<file path="src/rtl/mem_arbiter_pkg.sv">
// Shared types and constants for the SOPC memory arbiter.
// Also holds defaults reused by future bus bridges.
package mem_arbiter_pkg;
    typedef enum logic [1:0] {
        ST_IDLE    = 2'd0,
        ST_GRANT_I = 2'd1,
        ST_GRANT_D = 2'd2,
        ST_RESP    = 2'd3
    } arb_state_e;

    localparam logic [3:0]  BYTE_SEL_ALL = 4'hF;
    localparam logic [63:0] ERR_DATA     = 64'd0;

    localparam int DEF_ADDR_W          = 32;
    localparam int DEF_DATA_W          = 32;
    localparam int DEF_TIMEOUT_CYC     = 16;
    localparam int DEF_MAX_DATA_STREAK = 2;
endpackage

</file>
<file path="src/rtl/mem_arbiter_timeout_cnt.sv">
// Clearable up-counter with a terminal-count flag; used as the grant
// watchdog in mem_arbiter and intended for reuse in bus bridges.
module arb_timeout_cnt #(
    parameter int WIDTH    = 5,
    parameter int TERMINAL = 15
) (
    input  logic             clk,
    input  logic             rst,
    input  logic             clr,
    input  logic             en,
    output logic [WIDTH-1:0] count,
    output logic             tc
);
    always_ff @(posedge clk or negedge rst) begin
        if (!rst)
            count <= '0;
        else if (clr)
            count <= '0;
        else if (en)
            count <= count + WIDTH'(1);
    end

    assign tc = (count == WIDTH'(TERMINAL));
endmodule

</file>
<file path="src/rtl/mem_arbiter.sv">
// Arbitrates the single-port SOPC memory between instruction fetch and
// load/store, with a data-streak fairness limit and a grant timeout.
module mem_arbiter
    import mem_arbiter_pkg::*;
#(
    parameter int ADDR_W          = DEF_ADDR_W,
    parameter int DATA_W          = DEF_DATA_W,
    parameter int TIMEOUT_CYC     = DEF_TIMEOUT_CYC,
    parameter int MAX_DATA_STREAK = DEF_MAX_DATA_STREAK
) (
    input  logic              clk,
    input  logic              rst,
    input  logic              inst_req_i,
    input  logic [ADDR_W-1:0] inst_addr_i,
    output logic              inst_ack_o,
    output logic [DATA_W-1:0] inst_rdata_o,
    input  logic              data_req_i,
    input  logic              data_we_i,
    input  logic [ADDR_W-1:0] data_addr_i,
    input  logic [DATA_W-1:0] data_wdata_i,
    input  logic [3:0]        data_sel_i,
    output logic              data_ack_o,
    output logic [DATA_W-1:0] data_rdata_o,
    output logic              err_o,
    output logic              stallreq_o,
    output logic              mem_ce_o,
    output logic              mem_we_o,
    output logic [ADDR_W-1:0] mem_addr_o,
    output logic [DATA_W-1:0] mem_wdata_o,
    output logic [3:0]        mem_sel_o,
    input  logic [DATA_W-1:0] mem_rdata_i,
    input  logic              mem_ready_i
);
    localparam int TO_W     = $clog2(TIMEOUT_CYC + 1);
    localparam int STREAK_W = $clog2(MAX_DATA_STREAK + 1);

    arb_state_e          state, state_nxt;
    logic [STREAK_W-1:0] streak;
    logic [TO_W-1:0]     to_count;
    logic                to_tc;
    logic                in_grant, grant_i, grant_d, done;
    logic                streak_max;

    assign in_grant   = (state == ST_GRANT_I) || (state == ST_GRANT_D);
    assign streak_max = (streak == STREAK_W'(MAX_DATA_STREAK));

    arb_timeout_cnt #(
        .WIDTH    (TO_W),
        .TERMINAL (TIMEOUT_CYC - 1)
    ) u_timeout (
        .clk   (clk),
        .rst   (rst),
        .clr   (!in_grant),
        .en    (in_grant),
        .count (to_count),
        .tc    (to_tc)
    );

    always_ff @(posedge clk or negedge rst) begin
        if (!rst)
            state <= ST_IDLE;
        else
            state <= state_nxt;
    end

    always_comb begin
        state_nxt = state;
        grant_i   = 1'b0;
        grant_d   = 1'b0;
        done      = 1'b0;
        case (state)
            ST_IDLE: begin
                // Data wins ties until it has starved fetch MAX_DATA_STREAK times.
                if (data_req_i && (!inst_req_i || !streak_max)) begin
                    grant_d   = 1'b1;
                    state_nxt = ST_GRANT_D;
                end else if (inst_req_i) begin
                    grant_i   = 1'b1;
                    state_nxt = ST_GRANT_I;
                end
            end
            ST_GRANT_I, ST_GRANT_D: begin
                if (mem_ready_i || to_tc) begin
                    done      = 1'b1;
                    state_nxt = ST_RESP;
                end
            end
            ST_RESP: state_nxt = ST_IDLE;
            default: state_nxt = ST_IDLE;
        endcase
    end

    always_ff @(posedge clk or negedge rst) begin
        if (!rst)
            streak <= '0;
        else if (grant_i)
            streak <= '0;
        else if (grant_d && inst_req_i && !streak_max)
            streak <= streak + STREAK_W'(1);
    end

    always_ff @(posedge clk or negedge rst) begin
        if (!rst) begin
            mem_ce_o     <= 1'b0;
            mem_we_o     <= 1'b0;
            mem_addr_o   <= '0;
            mem_wdata_o  <= '0;
            mem_sel_o    <= '0;
            inst_ack_o   <= 1'b0;
            data_ack_o   <= 1'b0;
            inst_rdata_o <= '0;
            data_rdata_o <= '0;
            err_o        <= 1'b0;
        end else begin
            inst_ack_o <= 1'b0;
            data_ack_o <= 1'b0;
            err_o      <= 1'b0;
            if (grant_i) begin
                mem_ce_o    <= 1'b1;
                mem_we_o    <= 1'b0;
                mem_addr_o  <= inst_addr_i;
                mem_wdata_o <= '0;
                mem_sel_o   <= BYTE_SEL_ALL;
            end else if (grant_d) begin
                mem_ce_o    <= 1'b1;
                mem_we_o    <= data_we_i;
                mem_addr_o  <= data_addr_i;
                mem_wdata_o <= data_wdata_i;
                mem_sel_o   <= data_sel_i;
            end else if (done) begin
                // Ready takes priority over a coincident timeout.
                mem_ce_o <= 1'b0;
                mem_we_o <= 1'b0;
                err_o    <= !mem_ready_i;
                if (state == ST_GRANT_I) begin
                    inst_ack_o   <= 1'b1;
                    inst_rdata_o <= mem_ready_i ? mem_rdata_i : ERR_DATA[DATA_W-1:0];
                end else begin
                    data_ack_o   <= 1'b1;
                    data_rdata_o <= mem_ready_i ? mem_rdata_i : ERR_DATA[DATA_W-1:0];
                end
            end
        end
    end

    assign stallreq_o = (inst_req_i | data_req_i) & (state != ST_RESP);
endmodule

</file>
<file path="config.mk">
export PLATFORM = ihp-sg13g2
export DESIGN_NAME = mem_arbiter
export DESIGN_NICKNAME = d
export VERILOG_FILES = /design/src/rtl/mem_arbiter_pkg.sv /design/src/rtl/mem_arbiter_timeout_cnt.sv /design/src/rtl/mem_arbiter.sv
export SDC_FILE = /design/constraint.sdc
export NUM_CORES = 1
export LEC_CHECK = 0
export ABC_CLOCK_PERIOD_IN_PS = 2200
export CORE_MARGIN = 22
export CORE_UTILIZATION = 50
export CTS_CLUSTER_SIZE = 6
export DETAILED_ROUTE_END_ITERATION = 8
export DONT_BUFFER_PORTS = 1
export GPL_TIMING_DRIVEN = 0
export PLACE_DENSITY = 0.68
export SETUP_SLACK_MARGIN = 0.5
export SLEW_MARGIN = 0
export SYNTH_ARGS = -nofsm -noshare
export SYNTH_HDL_FRONTEND = slang
export SYNTH_SLANG_ARGS = --single-unit
</file>
<file path="constraint.sdc">
create_clock -name clk -period 2.2 [get_ports clk]
set_clock_uncertainty 0.15 [all_clocks]
set_input_delay 0.44 -clock clk [delete_from_list [all_inputs] [get_ports clk]]
set_output_delay 0.44 -clock clk [all_outputs]
set_load 0.005 [all_outputs]
</file>
[After elaboration in Yosys (flattened, before gate mapping)]
Index checks and enable logic that the tools add are counted.
Storage, ports and cells
  register bits after elaboration: 146
  input bits: 138
  output and inout port bits: 138
  word-level logic and storage cells: 82
Operators by class
  add/sub/neg operators: 2
  equality and inequality tests: 8
  mux-type cells: 37
  bitwise operators: 5
  reductions and logical operators: 17
Operator list (number)
  $mux 32: 5
  $mux 1: 23
  $mux 2: 5
  $mux 4: 2
  $reduce_and 4->1: 2
  $eq 2x2->1 const B: 3
  $pmux 2 s3: 1
  $add 5x1->5 const B: 1
  $eq 5x4->1 const B: 1
  $mux 5: 1
  $ne 2x2->1 const B: 2
  $reduce_bool 2->1: 2
  $logic_and 1x1->1: 3
  $logic_not 1->1: 3
  $logic_or 1x1->1: 3
  $ne 3x3->1 const B: 1
  $not 1->1: 3
  $reduce_bool 3->1: 1
  $add 2x1->2 const B: 1
  $eq 2x1->1 const B: 1
  $logic_not 2->1: 1
  $reduce_and 2->1: 1
  $reduce_or 2->1: 1
  $and 1x1->1: 1
  $or 1x1->1: 1

[Depth between registers and ports, before layout]
  depth in word-level cells: 10
  gate-level depth with buffers: 7
  gate-level depth less buffers: 4

[Hierarchy]
Synthesis repeated with hierarchy kept, for this count alone.
Unflattened totals
  cells, all modules: 660
  area, all modules: 11855.1 um^2
Modules (own cells, without submodules)
  mem_arbiter: times used 1, cells an instance 638, area an instance 11441.4 um^2, seq. area each 6907.4 um^2
  arb_timeout_cnt: times used 1, cells an instance 22, area an instance 413.7 um^2, seq. area each 244.9 um^2

[Worst setup path after synthesis]
No wires, ideal clock.
  kind: input to output
  start: input inst_req_i
  end: output stallreq_o
  arrival time: 795 ps
  data required time: 1610 ps
  slack: 815 ps
  cell stages on the path: 4
  buffers on the path: 2
  cells stage by stage: nor2_1 buf_2 buf_1 a21oi_1
On the way
  word-level cells in the longest chain between the ends: 2
Ends and longest elaborated chain
  start: declaration: RTL line mem_arbiter.sv:13  | input logic inst_req_i,
  $or 1x1->1: RTL line mem_arbiter.sv:146  | assign stallreq_o = (inst_req_i | data_req_i) & (state != ST_RESP);
  $and 1x1->1: RTL line mem_arbiter.sv:146
  end: declaration: RTL line mem_arbiter.sv:25  | output logic stallreq_o,
No other way between the ends.

[Worst setup path in the final report]
Ends and elaborated chain as after synthesis.

==> metrics.md <==
| Metric | Value |
|---|---|
| Most frequent cells in the layout | `dfrbpq_1, inv_1, nor2_1` |
| GRT overflow | `0` |
| DIE WIDTH | `200 um` |
| MaxCap Viol Count | `0` |
| Netlist cell types | `27` |
| Worst-margin pin slew | `0.206 ns` |
| Final Cycle Share | `65.5%` |
| #FFs+latches synth | `146` |
| Unrepaired setup endpoints after global routing | `false` |
| Worst skew pair latency | `0.37 ns` |
| Fill count | `1232` |
| Share of cells above drive strength 1 | `12.0%` |
| Final HPWL DP | `23.5 mm` |
| Post-Syn Instances | `682` |
| Worst Hold Class | `input port to register` |
| Clock Tree Buf Depth | `3` |
| FMAX | `694 MHz` |
| Post-layout minimum cycle time | `1.44 ns` |
| # H-tree levels | `5` |
| Worst Path Arrival | `0.85 ns` |
| Compound-cell area share of the yosys netlist | `12.9%` |
| Largest family of logic cells by synthesized area | `simple AND/OR/NAND/NOR gates` |
| Fin worst setup slack | `0.760 ns` |
| Die area | `39900 um2` |
| PD cells | `760 nW/um2` |
| Die Y | `200 um` |
| # DRC | `0` |
| Pin count of the biggest net entering global routing | `147` |
| Initial core utilization | `50.3%` |
| Hold Violations, Final | `0` |
| Number of global-route vias before repair | `5392` |
| Simple-Gate Fraction of Synth Area | `17.3%` |
| Layout Nets | `915` |
| Setup TNS | `0 ns` |
| P_leak | `734 nW` |
| Root buf cell | `buf_8` |
| CP top delay family | `buffers and inverters` |
| Startpoint types | `input port` |
| Fin. max-slew vios | `0` |
| Clock Pin Slew Worst Setup and Hold Paths | `0.02 ns` |
| Routed WL | `29.9 mm` |
| Core area | `24100 um2` |
| Row count | `41` |
| Via count | `5161` |
| Drt wl/cell | `37.9 um` |
| Post-Synthesis Net Count | `820` |
| Violated checks | `max-fanout violations` |
| Antenna Cells | `0` |
| # IOs | `276` |
| Max_slew headroom | `91.8%` |
| Fraction of synthesized area in multiplexers | `0%` |
| Drt via density | `6.54` |
| Drt pass-1 iters | `4` |
| Port bufs | `0` |
| Antenna-violating nets left | `0` |
| First-pass GRT wire length | `43.5 mm` |
| Most common cell after layout, fill and taps aside | `dfrbpq_1` |
| Mapped cell area | `12100 um2` |
| Post-cts resize count | `0` |
| Maximum fanout along the worst path | `8` |
| CTS sink count | `146` |
| Wl on Metal2 | `14.6 mm` |
| N_taps | `0` |
| Post-synthesis xor/xnor area fraction | `0.479%` |
| Area grow syn2layout | `15.7%` |
| Max incr delay on CP | `0.16 ns` |
| Buf+Inv Stages, Crit Path | `2` |
| Mapped Avg Cell Area | `17.8 um2` |
| Number of setup buffers added after CTS | `0` |
| Final setup fails | `0` |
| Crit-path cells | `nor2_1, buf_2, buf_1, a21oi_1` |
| Max-fanout violation count | `1` |
| TritonCTS Buffers | `49` |
| DR iter-0 viols | `345` |
| Worst vdd ir | `10.3 mV` |
| Initial antenna violation count | `0` |
| TritonCTS clock tree | `done` |
| CP max-delay cell | `a21oi_1` |
| Sequential share of the synthesized area | `59.0%` |
| Metal3 WL post-DR | `14.1 mm` |
| Post-CTS Hold Fix Bufs | `0` |
| Routability-driven placement congestion ratio | `0.632` |
| Outcome | `finished, violations left` |
| YS warnings | `1` |
| Total track usage | `10.0%` |
| Metal4 WL post-DR | `1.17 mm` |
| Pre-CTS setup slack | `0.590 ns` |
| Setup crit end kind | `output port` |
| CP Data Required Time | `1.61 ns` |
| CP Class | `input port to output port` |
[path summary, 6_finish.rpt]
path                                    startpoint            endpoint  slack, ns  depth (start not counted)
worst max-delay path                    inst_req_i          stallreq_o       0.76                          4
worst min-delay path                     data_we_i            mem_we_o       0.02                          2
worst max register to register  u_timeout.count[0]    data_rdata_o[11]       0.77                          7
worst min register to register  u_timeout.count[0]  u_timeout.count[0]       0.17                          1
max in group asynchronous                      rst  u_timeout.count[3]       1.79                          0
min in group asynchronous                      rst     mem_wdata_o[16]       0.03                          0
[worst reg2reg max path, stage delays in order (launching register included)]
cell and delay [ns]:
dfrbpq_1 0.23, and4_2 0.22, a21oi_2 0.09, or2_1 0.13
buf_8 0.10, buf_16 0.08, buf_1 0.16, a21o_1 0.16
[cells in the mapped netlist]
library cell  instances  area share [%]
dfrbpq_1            146              59
nand3_1              66             4.9
nor2_2                1           0.090
inv_1                77             3.5
a21o_1               65             6.8
buf_2                22             1.6
nor2_1               72             4.3
a21oi_1               2            0.15
nand2_1              70             4.2
a22oi_1              37             3.3
nor3_1               34             2.5
buf_8                 3            0.58
o21ai_1              34             2.5
or3_1                 1            0.10
xnor2_1               2            0.24
or2_1                 3            0.22
buf_16                6             2.2
nor2b_1               1           0.075
nand2b_1              4            0.30
and3_1                1            0.10
and4_2                1            0.13
a21oi_2               1            0.12
nand3b_1              1            0.10
buf_1                15            0.90
xor2_1                2            0.24
and2_1                3            0.22
buf_4                12             1.4
[through the flow]
stage / cell area [um2] / power [mW] / hold slack (ns) / instances / utilization (%)
6_report: 14000 / 10.7 / 0.0229 / 789 / 58.2
5_1_grt: 14000 / 11.1 / 0.000425 / 789 / 58.2
4_1_cts: 14000 / 10.7 / 0.000778 / 789 / 58.2
3_5_place_dp: 12400 / 7.61 / 0.161 / 726 / 51.6
3_3_place_gp: 12100 / 7.40 / 0.140 / 682 / 50.3
2_1_floorplan: 12100 / 6.83 / 0.125 / 682 / -
[report_power, final]
group          internal [mW]  switching (mW)
clock network           2.17           0.943
registers               5.22           0.673
logic                  0.807           0.843
[registers in the layout (all words and copies together) (netlist names), 2 cells and up]
register	cells
state	2
mem_addr_o	32
mem_wdata_o	32
inst_rdata_o	32
mem_sel_o	4
streak	2
data_rdata_o	32
u_timeout.count	5
[metal layers]
layer / vias to the layer above / GRT usage [%] / part of all wire (%)
Metal1: 2566 / - / -
Metal5: - / 0 / 0
Metal2: 2426 / 24.4 / 49
Metal3: 169 / 16.1 / 47
Metal4: 0 / 0.611 / 3.9
[final cells by class]
class	instances	area [um2]	area share [%]
Timing Repair Buffer	44	319	2.28
Buffer	58	826	5.89
Multi-Input combinational cell	401	3730	26.6
Sequential cell	146	7150	51.0
Clock inverter	14	76.2	0.543
Inverter	77	419	2.99
Clock buffer	49	1500	10.7
[cell families after synthesis]
family,count (synthesis)
and+or+nand+nor,258
DFF,146
AOI/OAI and AO/OA,139
buffers and inverters,135
xor gates and xnor gates,4
Note: power is estimated with default switching activity, not from simulation.
